==> config.mk <==
export PLATFORM = asap7
export DESIGN_NAME = lab5_rgb_driver
export DESIGN_NICKNAME = d
export VERILOG_FILES = /design/src/rtl/lab5_rgb_driver.sv
export SDC_FILE = /design/constraint.sdc
export NUM_CORES = 1
export LEC_CHECK = 0
export ABC_AREA = 0
export ABC_CLOCK_PERIOD_IN_PS = 285
export BUFFER_PORTS_ARGS = -buffer_cell BUFx2_ASAP7_75t_R
export CORE_UTILIZATION = 40
export CORNER = BC
export CTS_CLUSTER_SIZE = 24
export DETAILED_ROUTE_END_ITERATION = 8
export GPL_ROUTABILITY_DRIVEN = 1
export HOLD_SLACK_MARGIN = 15.0
export SYNTH_ARGS = -nofsm -noshare
export SYNTH_HDL_FRONTEND = slang
export SYNTH_SLANG_ARGS = --single-unit
==> constraint.sdc <==
# times in ps, capacitances in fF
create_clock -name clk -period 285 [get_ports clk]
set_input_delay 14.25 -clock clk [delete_from_list [all_inputs] [get_ports clk]]
set_output_delay 14.25 -clock clk [all_outputs]
set_load 5 [all_outputs]
==> src/rtl/lab5_rgb_driver.sv <==
// rtl/lab5_rgb_driver.sv - RGB LED display stage for the lab5 2-bit comparator
//
// Synchronises and debounces the comparator's one-hot flags, shows the
// accepted result on a PWM-dimmed RGB LED and reports it in encoded form.
//
// Ports:
//   clk, rst_n        clock (rising edge), asynchronous active-low reset
//   r, g, bl          comparator flags a>b, a==b, a<b (asynchronous to clk)
//   led_r/led_g/led_b registered PWM LED drives
//   result            accepted code: 00 none, 01 a>b, 10 a==b, 11 a<b
//   valid             a legal result is being displayed
//   err               the last accepted pattern was not one-hot
//   changes           saturating count of displayed-result changes
module lab5_rgb_driver #(
  parameter int STABLE_CYCLES = 4,
  parameter int PWM_BITS      = 4,
  parameter int DUTY          = 8,
  parameter int CNT_WIDTH     = 8
) (
  input  logic                 clk,
  input  logic                 rst_n,
  input  logic                 r,
  input  logic                 g,
  input  logic                 bl,
  output logic                 led_r,
  output logic                 led_g,
  output logic                 led_b,
  output logic [1:0]           result,
  output logic                 valid,
  output logic                 err,
  output logic [CNT_WIDTH-1:0] changes
);

  localparam int SW = $clog2(STABLE_CYCLES + 1);
  localparam logic [SW-1:0] SCNT_MAX  = SW'(STABLE_CYCLES);
  localparam logic [SW-1:0] SCNT_LAST = SW'(STABLE_CYCLES - 1);
  // One extra bit so DUTY == 2^PWM_BITS (always on) is representable.
  localparam logic [PWM_BITS:0] DUTY_W = (PWM_BITS + 1)'(DUTY);

  typedef enum logic [1:0] {IDLE, SHOW, FAULT} state_t;

  state_t              state_q, state_d;
  logic [1:0]          code_q, code_d;
  logic [2:0]          sync1, samp, cand;
  logic [SW-1:0]       scnt;
  logic [PWM_BITS-1:0] pcnt;
  logic [1:0]          cand_code;
  logic                accept, pwm_on, bump;

  // Synchroniser and glitch filter. scnt parks at STABLE_CYCLES once a
  // pattern has been accepted, so the reset pattern 000 is never accepted.
  always_ff @(posedge clk or negedge rst_n) begin
    if (!rst_n) begin
      sync1 <= 3'b000;
      samp  <= 3'b000;
      cand  <= 3'b000;
      scnt  <= SCNT_MAX;
    end else begin
      sync1 <= {r, g, bl};
      samp  <= sync1;
      if (samp != cand) begin
        cand <= samp;
        scnt <= '0;
      end else if (scnt != SCNT_MAX) begin
        scnt <= scnt + 1'b1;
      end
    end
  end

  assign accept = (samp == cand) && (scnt == SCNT_LAST);

  always_comb begin
    cand_code = 2'b00;
    case (cand)
      3'b100:  cand_code = 2'b01;
      3'b010:  cand_code = 2'b10;
      3'b001:  cand_code = 2'b11;
      default: cand_code = 2'b00;
    endcase
  end

  always_ff @(posedge clk or negedge rst_n) begin
    if (!rst_n) begin
      state_q <= IDLE;
      code_q  <= 2'b00;
    end else begin
      state_q <= state_d;
      code_q  <= code_d;
    end
  end

  // cand_code == 00 marks a zero or multi-hot pattern.
  always_comb begin
    state_d = state_q;
    code_d  = code_q;
    bump    = 1'b0;
    if (accept) begin
      if (cand_code != 2'b00) begin
        state_d = SHOW;
        code_d  = cand_code;
        bump    = (state_q != SHOW) || (code_q != cand_code);
      end else begin
        state_d = FAULT;
        code_d  = 2'b00;
      end
    end
  end

  assign result = code_q;
  assign valid  = (state_q == SHOW);
  assign err    = (state_q == FAULT);

  always_ff @(posedge clk or negedge rst_n) begin
    if (!rst_n) begin
      changes <= '0;
    end else if (bump && (changes != {CNT_WIDTH{1'b1}})) begin
      changes <= changes + 1'b1;
    end
  end

  assign pwm_on = ({1'b0, pcnt} < DUTY_W);

  always_ff @(posedge clk or negedge rst_n) begin
    if (!rst_n) begin
      pcnt  <= '0;
      led_r <= 1'b0;
      led_g <= 1'b0;
      led_b <= 1'b0;
    end else begin
      pcnt  <= pcnt + 1'b1;
      led_r <= valid && (code_q == 2'b01) && pwm_on;
      led_g <= valid && (code_q == 2'b10) && pwm_on;
      led_b <= valid && (code_q == 2'b11) && pwm_on;
    end
  end

endmodule

# Yosys cells after proc, flatten, opt, wreduce, memory -nomap -nowiden
# Cells that the tools add are included.
# totals
reg_bits	31
input_bits	5
output_inout_bits	15
elab_cells	48
# classes
n_addsub	3
order_cmp	1
eq_ne	15
muxes	7
n_reduce_logical	11
# ops
operator	n
8-bit by 1-bit adder with 8-bit output (second input constant)	1
1-bit logical AND	8
8-bit != test (second input constant)	1
2-bit equality test (second input constant)	3
3-bit by 2-bit equality test with 1-bit output (second input constant)	2
3-bit 2-to-1 mux	2
2-bit one-hot mux with 3 select lines	1
4-bit by 1-bit adder with 4-bit output (second input constant)	1
2-bit by 1-bit equality test with 1-bit output (second input constant)	2
4-bit less-than comparator (second input constant)	1
2-bit 2-to-1 mux	2
2-bit nonzero test	2
3-bit by 1-bit adder with 3-bit output (second input constant)	1
3-bit by 1-bit equality test with 1-bit output (second input constant)	1
3-bit equality test	1
3-bit equality test (second input constant)	1
3-bit != test	1
3-bit != test (second input constant)	1
1-bit 2-to-1 mux	2
2-bit by 1-bit != test with 1-bit output (second input constant)	1
2-bit != test	1
1-bit logical OR	1

# Depth between registers and ports, before layout
# Gate-level depths: netlist (run 1).
# logic_depth
ltp_word	7
ltp_mapped	7
ltp_nobuf	5

# Worst setup path after synthesis (run 1)
# No wires, ideal clock.
# synth_timing
kind	reg-to-reg
start	register cand[1]
end	register changes[2]
setup_time_ps	15.4
t_arrival_ps	187.3
required_time_ps	269.6
slack_ps	82.3
stages_incl_launch_ff	7
path_cell_list	DFFASRHQNx1 > BUFx6f > XNOR2x1 > AND5x2 > OA21x2 > AND5x2 > XNOR2x1
# synth_via
elab_chain_cells	7
word_cells_on_any_way	12
classes_between	eq/ne: 5; mux: 3; reduce/logical: 4
# synth_lines
element	line_no	source
start, declared	44	logic [2:0] sync1, samp, cand;
start signal, assigned	62	cand <= samp;
3-bit by 1-bit equality test with 1-bit output (tied with other cells)	74	case (cand)
2-bit one-hot mux with 3 select lines	74	
2-bit != test	101	bump = (state_q != SHOW) || (code_q != cand_code);
1-bit logical OR	101	
1-bit 2-to-1 mux	98	if (cand_code != 2'b00) begin
1-bit 2-to-1 mux (*)	97	if (accept) begin
1-bit logical AND (*)	116	end else if (bump && (changes != {CNT_WIDTH{1'b1}})) begin
end signal, assigned	117	changes <= changes + 1'b1;
end, declared	31	output logic [CNT_WIDTH-1:0] changes
# Every way passes the cells marked *; elsewhere a longest branch is shown, timed or not.
# A chain may end at the register's enable or synchronous reset.

# Worst setup path in the final report (run 1)
# layout_timing
start	register cand[1]
end	register changes[4]
# The elaborated chain is that of the path after synthesis.

==> results of run 1 <==
[worst max-delay path, stage by stage (launching register included)]
cell and delay, ps:
DFFASRHQNx1_ASAP7_75t_R 62, XNOR2x1_ASAP7_75t_R 25, AND5x2_ASAP7_75t_R 41, OA21x2_ASAP7_75t_R 28, AND4x2_ASAP7_75t_R 29, XNOR2x2_ASAP7_75t_R 21
[cell families (layout without fill, tap and decap cells)]
logic type,Yosys count,after routing
AND/OR/NAND/NOR,35,35
AO/OA/AOI/OAI,11,11
other,1,31
XOR/XNOR,15,15
buffers and inverters,28,70
flip-flops,31,31
[state kept, by name, indices dropped and copies added, names as in the netlist]
name and count:
cand 3, changes 8, led_b 1, led_g 1
led_r 1, pcnt 4, result 2, samp 3
scnt 3, state_q 2, sync1 3
[power groups by stage]
stage / clock network, mW / logic, mW / registers (mW)
final: 0.112 / 0.0274 / 0.110
after global routing: 0.118 / 0.0290 / 0.110
after global placement: 0 / 0.0216 / 0.113
after detailed placement: 0 / 0.0220 / 0.113
after floorplan: 0 / 0.0189 / 0.112
after CTS: 0.114 / 0.0274 / 0.110
[layer usage]
| metal | GRT usage (%) | up-vias | routed length [µm] |
|---|---|---|---|
| M1 | - | 492 | - |
| M2 | 9.89 | 690 | 126 |
| M3 | 10.2 | 39 | 163 |
| M4 | 2.38 | 15 | 17 |
| M5 | 1.79 | 0 | 11 |
| M6 | 0 | 0 | 0 |
| M7 | 0 | - | 0 |
[cells in the mapped netlist (3+ instances only)]
library cell	number	area share, %
INVx1_ASAP7_75t_R	25	5.3
AO21x1_ASAP7_75t_R	3	1.3
XNOR2x1_ASAP7_75t_R	3	2.5
DFFASRHQNx1_ASAP7_75t_R	31	56
OAI21x1_ASAP7_75t_R	3	1.7
XOR2x2_ASAP7_75t_R	5	3.9
XNOR2x2_ASAP7_75t_R	7	5.4
NAND3x1_ASAP7_75t_R	3	2.3
AND4x1_ASAP7_75t_R	3	1.5
AND2x2_ASAP7_75t_R	5	2.1
AND4x2_ASAP7_75t_R	4	2.2
NOR2x1_ASAP7_75t_R	6	2.5
AND3x1_ASAP7_75t_R	4	1.7
[worst max path at each step]
stage / slack, ps / startpoint / end / cells after the start
finish: 64 / cand[1] / changes[4] / 5
global route: 59 / cand[1] / changes[4] / 5
CTS: 63 / cand[1] / changes[4] / 5
detailed placement: 66 / cand[1] / changes[4] / 5
global placement: 68 / cand[1] / changes[4] / 5
floorplan: 82 / cand[1] / changes[2] / 6
[per-stage QoR]
stage / instances / total power [mW] / util [%] / cell area (µm²)
2_1_floorplan: 151 / 0.131 / - / 22.1
3_3_place_gp: 219 / 0.135 / 48.9 / 24.7
3_5_place_dp: 219 / 0.135 / 48.9 / 24.7
4_1_cts: 245 / 0.252 / 53.1 / 26.8
5_1_grt: 245 / 0.258 / 53.1 / 26.8
6_report: 245 / 0.249 / 53.1 / 26.8
[layout make-up]
type | count | area (µm²)
inverters | 25 | 1.09
repair buffers | 37 | 2.70
well taps | 52 | 1.52
fillers | 272 | 23.6
clock buffers | 8 | 0.787
flip-flops and latches | 31 | 11.8
tie cells | 31 | 1.36
multi-input cells | 61 | 7.57
==> out/metrics.yaml, run 1 <==
power:
  clockPowerShare_pct: 44.9
  power.density_cell_area_nw_per_um2: 9320
  cellInternalPower_mw: 0.178
  leakage_component_of_the_power_nw: 11.9
  irDropWorstVdd_uv: 2470
  share_seq_of_total_power_pct: 44.1
  comb_power_share_pct: 11.0
  total_switching_power_mw: 0.0713
  switching_share_pct: 28.6
synthesis:
  synth_compound_area_share_pct: 5.74
  netlist_instances: 121
  yosys_warnings: 1
  synth_cell_type_count: 27
  combinational_family_with_the_most_area_after_synthesis: "simple AND/OR/NAND/NOR gates"
  yosys_most_used_dff: "DFFASRHQNx1_ASAP7_75t_R"
  synth_adder_area_share_pct: 0
  async_flop_share_pct: 100
  synth_area_um2: 20.8
  post_synth_and_or_nand_nor_area_fraction_pct: 18.8
  synth-seq-cells: 31
  yosys.area_share.xor_xnor_pct: 11.8
  synth-seq-area-share_pct: 56.4
  synthesized_area_per_cell_um2: 0.172
timing:
  hold_slack_ps: 22.5
  clock_skew_ps: 2.58
  grt_setup_unrepaired: "false"
  layout_min_cycle_time_ps: 221
  timing.max_slew.rel_slack_pct: 69.1
  fmax_mhz: 4510
  finalWorstSetupSlack_ps: 63.5
  report.final.hold_viol_count: 0
  finalCritPeriodShare_pct: 77.7
  setup_viol: 0
  worstMarginPinSlew_ps: 98.8
  setup_tns_ps: 0
  final-max-slew-violation-count: 0
route:
  drt_pre_antenna_iters: 3
  routed_via_count: 1236
  ant_nets: 0
  finalWirelength_um: 318
  drtIter0Drc: 7
  residual_drc_count: 0
  routedWlPerCell_um: 1.30
  detail_route.vias_per_cell: 5.04
placed_design:
  place_hpwl_um: 228
  portBuffers: 19
  globalplace.congestion: 0.553
  placement.setup.worst_slack_ps: 66.4
run_status:
  result_of_the_run: "complete, no violations"
setup_path:
  worstPathMaxFanout: 8
  reg_to_reg_end: "changes[4]"
  crit_type: "reg2reg"
  cp_endpoint_kind: "register"
  timing.reg2reg.worst_path_depth: 5
  startpoint_kind_of_the_worst_setup_timing_path: "register"
  worst-r2r-setup-slack_ps: 64
  r2r-start: "cand[1]"
  wp_data_arrival_ps: 245
  worst-endpoint-required_ps: 308
global_routing:
  number_of_global_route_vias_before_repair: 1186
  grt_pass1_wl_um: 531
  globalRouteTotalUtil_pct: 4.98
  overflow: 0
  grt_max_degree: 31
final_layout:
  antenna_cells_inserted: 0
  layout.cells.most_common: "BUFx2_ASAP7_75t_R"
  area.growth.synth_to_final_pct: 28.6
  num-nets-final: 197
  post_route_cells_drive_above_1_share_pct: 37.3
  layout_common_cells: "BUFx2_ASAP7_75t_R (43), DFFASRHQNx1_ASAP7_75t_R (31), TIEHIx1_ASAP7_75t_R (31)"
cts:
  cts_max_level: 2
  clkTransAtPathRegs_ps: 20
  ctsResizeCount: 0
  cts_hold_buf: 18
  cts_inserted_buffers: 5
  clk_latency_ps: 36
  clock_path_buffers: 2
  cts_post_setup_buffers_inserted: 0
  clock_sink_total: 31
  clk_root_buffer_cell: "BUFx2_ASAP7_75t_R"
  clock_tree_from_tritoncts: "done"
die:
  core_box_area_um2: 50.4
  floorplan.initialDensity_pct: 41.3
  die_h_um: 9.21
  dieArea_um2: 84.9
  placement_rows: 26
  io_pins: 20
  die_w_um: 9.21
flow_run:
  timing.max_cap.violations: 0
worst_hold_path:
  timing.hold.worst_path_depth: 5
  worstHoldEndpoint: "sync1[1]"
  hold_path.startpoint: "g"
  timing.hold.worst.class: "in2reg"
(Power assumes the default switching activity.)
==> run 2, diff against run 1 <==
--- a/config.mk
+++ b/config.mk
@@ -6,7 +6,7 @@
 export NUM_CORES = 1
 export LEC_CHECK = 0
 export ABC_AREA = 0
-export ABC_CLOCK_PERIOD_IN_PS = 285
+export ABC_CLOCK_PERIOD_IN_PS = 212
 export BUFFER_PORTS_ARGS = -buffer_cell BUFx2_ASAP7_75t_R
 export CORE_UTILIZATION = 40
 export CORNER = BC
==> constraint.sdc (replaced) <==
# times in ps, capacitances in fF
create_clock -name clk -period 212 [get_ports clk]
set_input_delay 10.6 -clock clk [delete_from_list [all_inputs] [get_ports clk]]
set_output_delay 10.6 -clock clk [all_outputs]
set_load 5 [all_outputs]
==> run 2 against run 1 <==
Net effect:
- first-iteration DRC count grew to 4.7 times the previous value
- power is 33% higher
- non-clock buffer count is 4 higher
- via count is 4.9% higher
- maximum frequency is 10% higher
- critical path type unchanged
- highest routed layer unchanged
==> out/metrics.yaml, run 2 (synthesis gave the netlist of run 1 again) <==
run_status:
  result_of_the_run: "complete, no violations"  # unchanged
setup_path:
  startpoint_kind_of_the_worst_setup_timing_path: "register"  # unchanged
  crit_path_end: "changes[4]"  # unchanged
  list_of_cells_traversed_by_the_critical_path: "XNOR2x2 -> AND5x2 -> OA21x2 -> AND4x2 -> XNOR2x2"  # was XNOR2x1 -> AND5x2 -> OA21x2 -> AND4x2 -> XNOR2x2
  timing.critical_path.slowest_stage_cell: "DFFASRHQNx1_ASAP7_75t_R"  # unchanged
  path_depth: 5  # unchanged
  cp_endpoint_kind: "register"  # unchanged
  crit_type: "reg2reg"  # unchanged
  wp_data_arrival_ps: 224  # was 245 ps
  reg_to_reg_end: "changes[4]"  # unchanged
  setup.worst_path.start: "cand[0]"  # was cand[1]
  critPathBufInv: 0  # unchanged
  worst-r2r-setup-slack_ps: 11  # was 64 ps
  worst_path_most_repeated_cell: "XNOR2x2_ASAP7_75t_R"
  critical_path.max_stage_delay_ps: 56  # was 62 ps
  worstPathMaxFanout: 8  # unchanged
  timing.reg2reg.worst_path_depth: 5  # unchanged
  r2r-start: "cand[0]"  # was cand[1]
  critical_path.top_delay_family: "flip-flops"  # was simple AND/OR/NAND/NOR gates
  worst-endpoint-required_ps: 234  # was 308 ps
timing:
  clock_skew_ps: 3.16  # was 2.58 ps
  fmax_mhz: 4970  # was 4510 MHz
  timing.max_slew.rel_slack_pct: 67.0  # was 69.1%
  grt_setup_unrepaired: "false"  # unchanged
  finalCritPeriodShare_pct: 95.0  # was 77.7%
  final-max-slew-violation-count: 0  # unchanged
  layout_min_cycle_time_ps: 201  # was 221 ps
  report.final.hold_viol_count: 0  # unchanged
  setup_tns_ps: 0  # unchanged
  setup_viol: 0  # unchanged
  worstMarginPinSlew_ps: 106  # was 98.8 ps
cts:
  cts_max_level: 2  # unchanged
  clock_sink_total: 31  # unchanged
  clk_latency_ps: 36  # about the same
  clock_path_buffers: 2  # unchanged
  clk_root_buffer_cell: "BUFx2_ASAP7_75t_R"  # unchanged
  clock_tree_from_tritoncts: "done"  # unchanged
  cts_inserted_buffers: 5  # unchanged
  clkTransAtPathRegs_ps: 21  # was 20 ps
global_routing:
  number_of_global_route_vias_before_repair: 1286  # was 1186
  overflow: 0  # unchanged
  grt_max_degree: 31  # unchanged
  globalRouteTotalUtil_pct: 5.13  # was 4.98%
  grt_pass1_wl_um: 558  # was 531 µm
route:
  residual_drc_count: 0  # unchanged
  detail_route.vias_per_cell: 5.20  # was 5.04
  routed_via_count: 1296  # was 1236
  ant_nets: 0  # unchanged
  finalWirelength_um: 323  # was 318 µm
  drt_pre_antenna_iters: 4  # was 3
  drtIter0Drc: 33  # was 7
  routedWlPerCell_um: 1.30  # about the same
power:
  total_switching_power_mw: 0.0961  # was 0.0713 mW
  cellInternalPower_mw: 0.236  # was 0.178 mW
  leakage_component_of_the_power_nw: 12.3  # was 11.9 nW
  clockPowerShare_pct: 43.9  # was 44.9%
  share_seq_of_total_power_pct: 44.4  # was 44.1%
  switching_share_pct: 29.0  # was 28.6%
  comb_power_share_pct: 11.7  # was 11.0%
  irDropWorstVdd_uv: 2710  # was 2470 µV
  power.density_cell_area_nw_per_um2: 12300  # was 9320 nW/µm²
final_layout:
  final_cell_area_um2: 27.1  # was 26.8 µm²
  post_route_cells_drive_above_1_share_pct: 39.1  # was 37.3%
  area.growth.synth_to_final_pct: 30.1  # was 28.6%
  layout_common_cells: "BUFx2_ASAP7_75t_R (44), DFFASRHQNx1_ASAP7_75t_R (31), TIEHIx1_ASAP7_75t_R (31)"  # was BUFx2_ASAP7_75t_R (43), DFFASRHQNx1_ASAP7_75t_R (31), TIEHIx1_ASAP7_75t_R (31)
  antenna_cells_inserted: 0  # unchanged
  registers.top_by_ff_count: "changes"  # unchanged
  largest_register_ff_count: 8  # unchanged
  layout_top_registers: "changes x8, pcnt x4"  # unchanged
  layout.cells.most_common: "BUFx2_ASAP7_75t_R"  # unchanged
  num-nets-final: 201  # was 197
die:
  dieArea_um2: 84.9  # unchanged
  die_w_um: 9.21  # unchanged
  placement_rows: 26  # unchanged
  io_pins: 20  # unchanged
  floorplan.initialDensity_pct: 41.3  # unchanged
  core_box_area_um2: 50.4  # unchanged
  die_h_um: 9.21  # unchanged
placed_design:
  portBuffers: 19  # unchanged
  placedInstanceArea_um2: 25.0  # was 24.7 µm²
  place_hpwl_um: 230  # was 228 µm
  globalplace.congestion: 0.555  # was 0.553
flow_run:
  timing.max_cap.violations: 0  # unchanged
worst_hold_path:
  timing.hold.worst.class: "in2reg"  # unchanged
==> run 2: final cells by class <==
cell class                 count  area, µm²
clock buffer                   8      0.744
tie                           31       1.36
fill                         272       23.3
tap                           52       1.52
inverter                      25       1.09
multi-input combinational     61       7.58
timing repair buffer          41       3.05
sequential                    31       11.8
==> run 2: timing repair <==
action,in CTS,in global routing
hold endpoints to repair,34,0
setup endpoints to repair,0,4
setup buffers,0,0
resized for setup,0,1
hold buffers,18,0
==> run 2: layer usage <==
layer | vias up | routed length (µm) | global-route usage, %
M4 | 15 | 23 | 2.43
M3 | 55 | 169 | 10.7
M1 | 498 | - | -
M7 | - | 0 | 0
M2 | 728 | 120 | 10.2
M6 | 0 | 0 | 0
M5 | 0 | 9 | 1.59
==> run 2: power by group through the flow <==
stage	logic, mW	clock network [mW]	registers, mW
after floorplan	0.0254	0	0.151
after global placement	0.0310	0	0.151
after detailed placement	0.0313	0	0.152
after CTS	0.0387	0.149	0.147
after global routing	0.0412	0.154	0.147
final	0.0390	0.146	0.147
==> run 2: worst min-delay path: cells and delay by family <==
| family | cells | cell delay [ps] |
|---|---|---|
| buf+inv | 5 | 58 |
==> run 2: worst min-delay path by stage <==
stage | startpoint | to | slack, ps | cells past startpoint
detailed placement | bl | sync1[0] | 12 | 1
global route | r | sync1[2] | 16 | 5
CTS | bl | sync1[0] | 17 | 5
finish | r | sync1[2] | 19 | 5
global placement | r | sync1[2] | 12 | 1
floorplan | rst_n | scnt[2] | -15 | 0
==> run 2: per-stage QoR <==
| stage | power (mW) | cells | setup slack (ps) | hold slack (ps) | utilization (%) |
|---|---|---|---|---|---|
| 2_1_floorplan | 0.176 | 151 | 9.27 | -15.2 | - |
| 3_3_place_gp | 0.182 | 223 | 10.0 | 11.7 | 49.6 |
| 3_5_place_dp | 0.183 | 223 | 5.97 | 11.7 | 49.6 |
| 4_1_cts | 0.335 | 249 | 2.44 | 17.2 | 53.7 |
| 5_1_grt | 0.342 | 249 | 6.66 | 16.4 | 53.7 |
| 6_report | 0.332 | 249 | 10.6 | 18.6 | 53.7 |
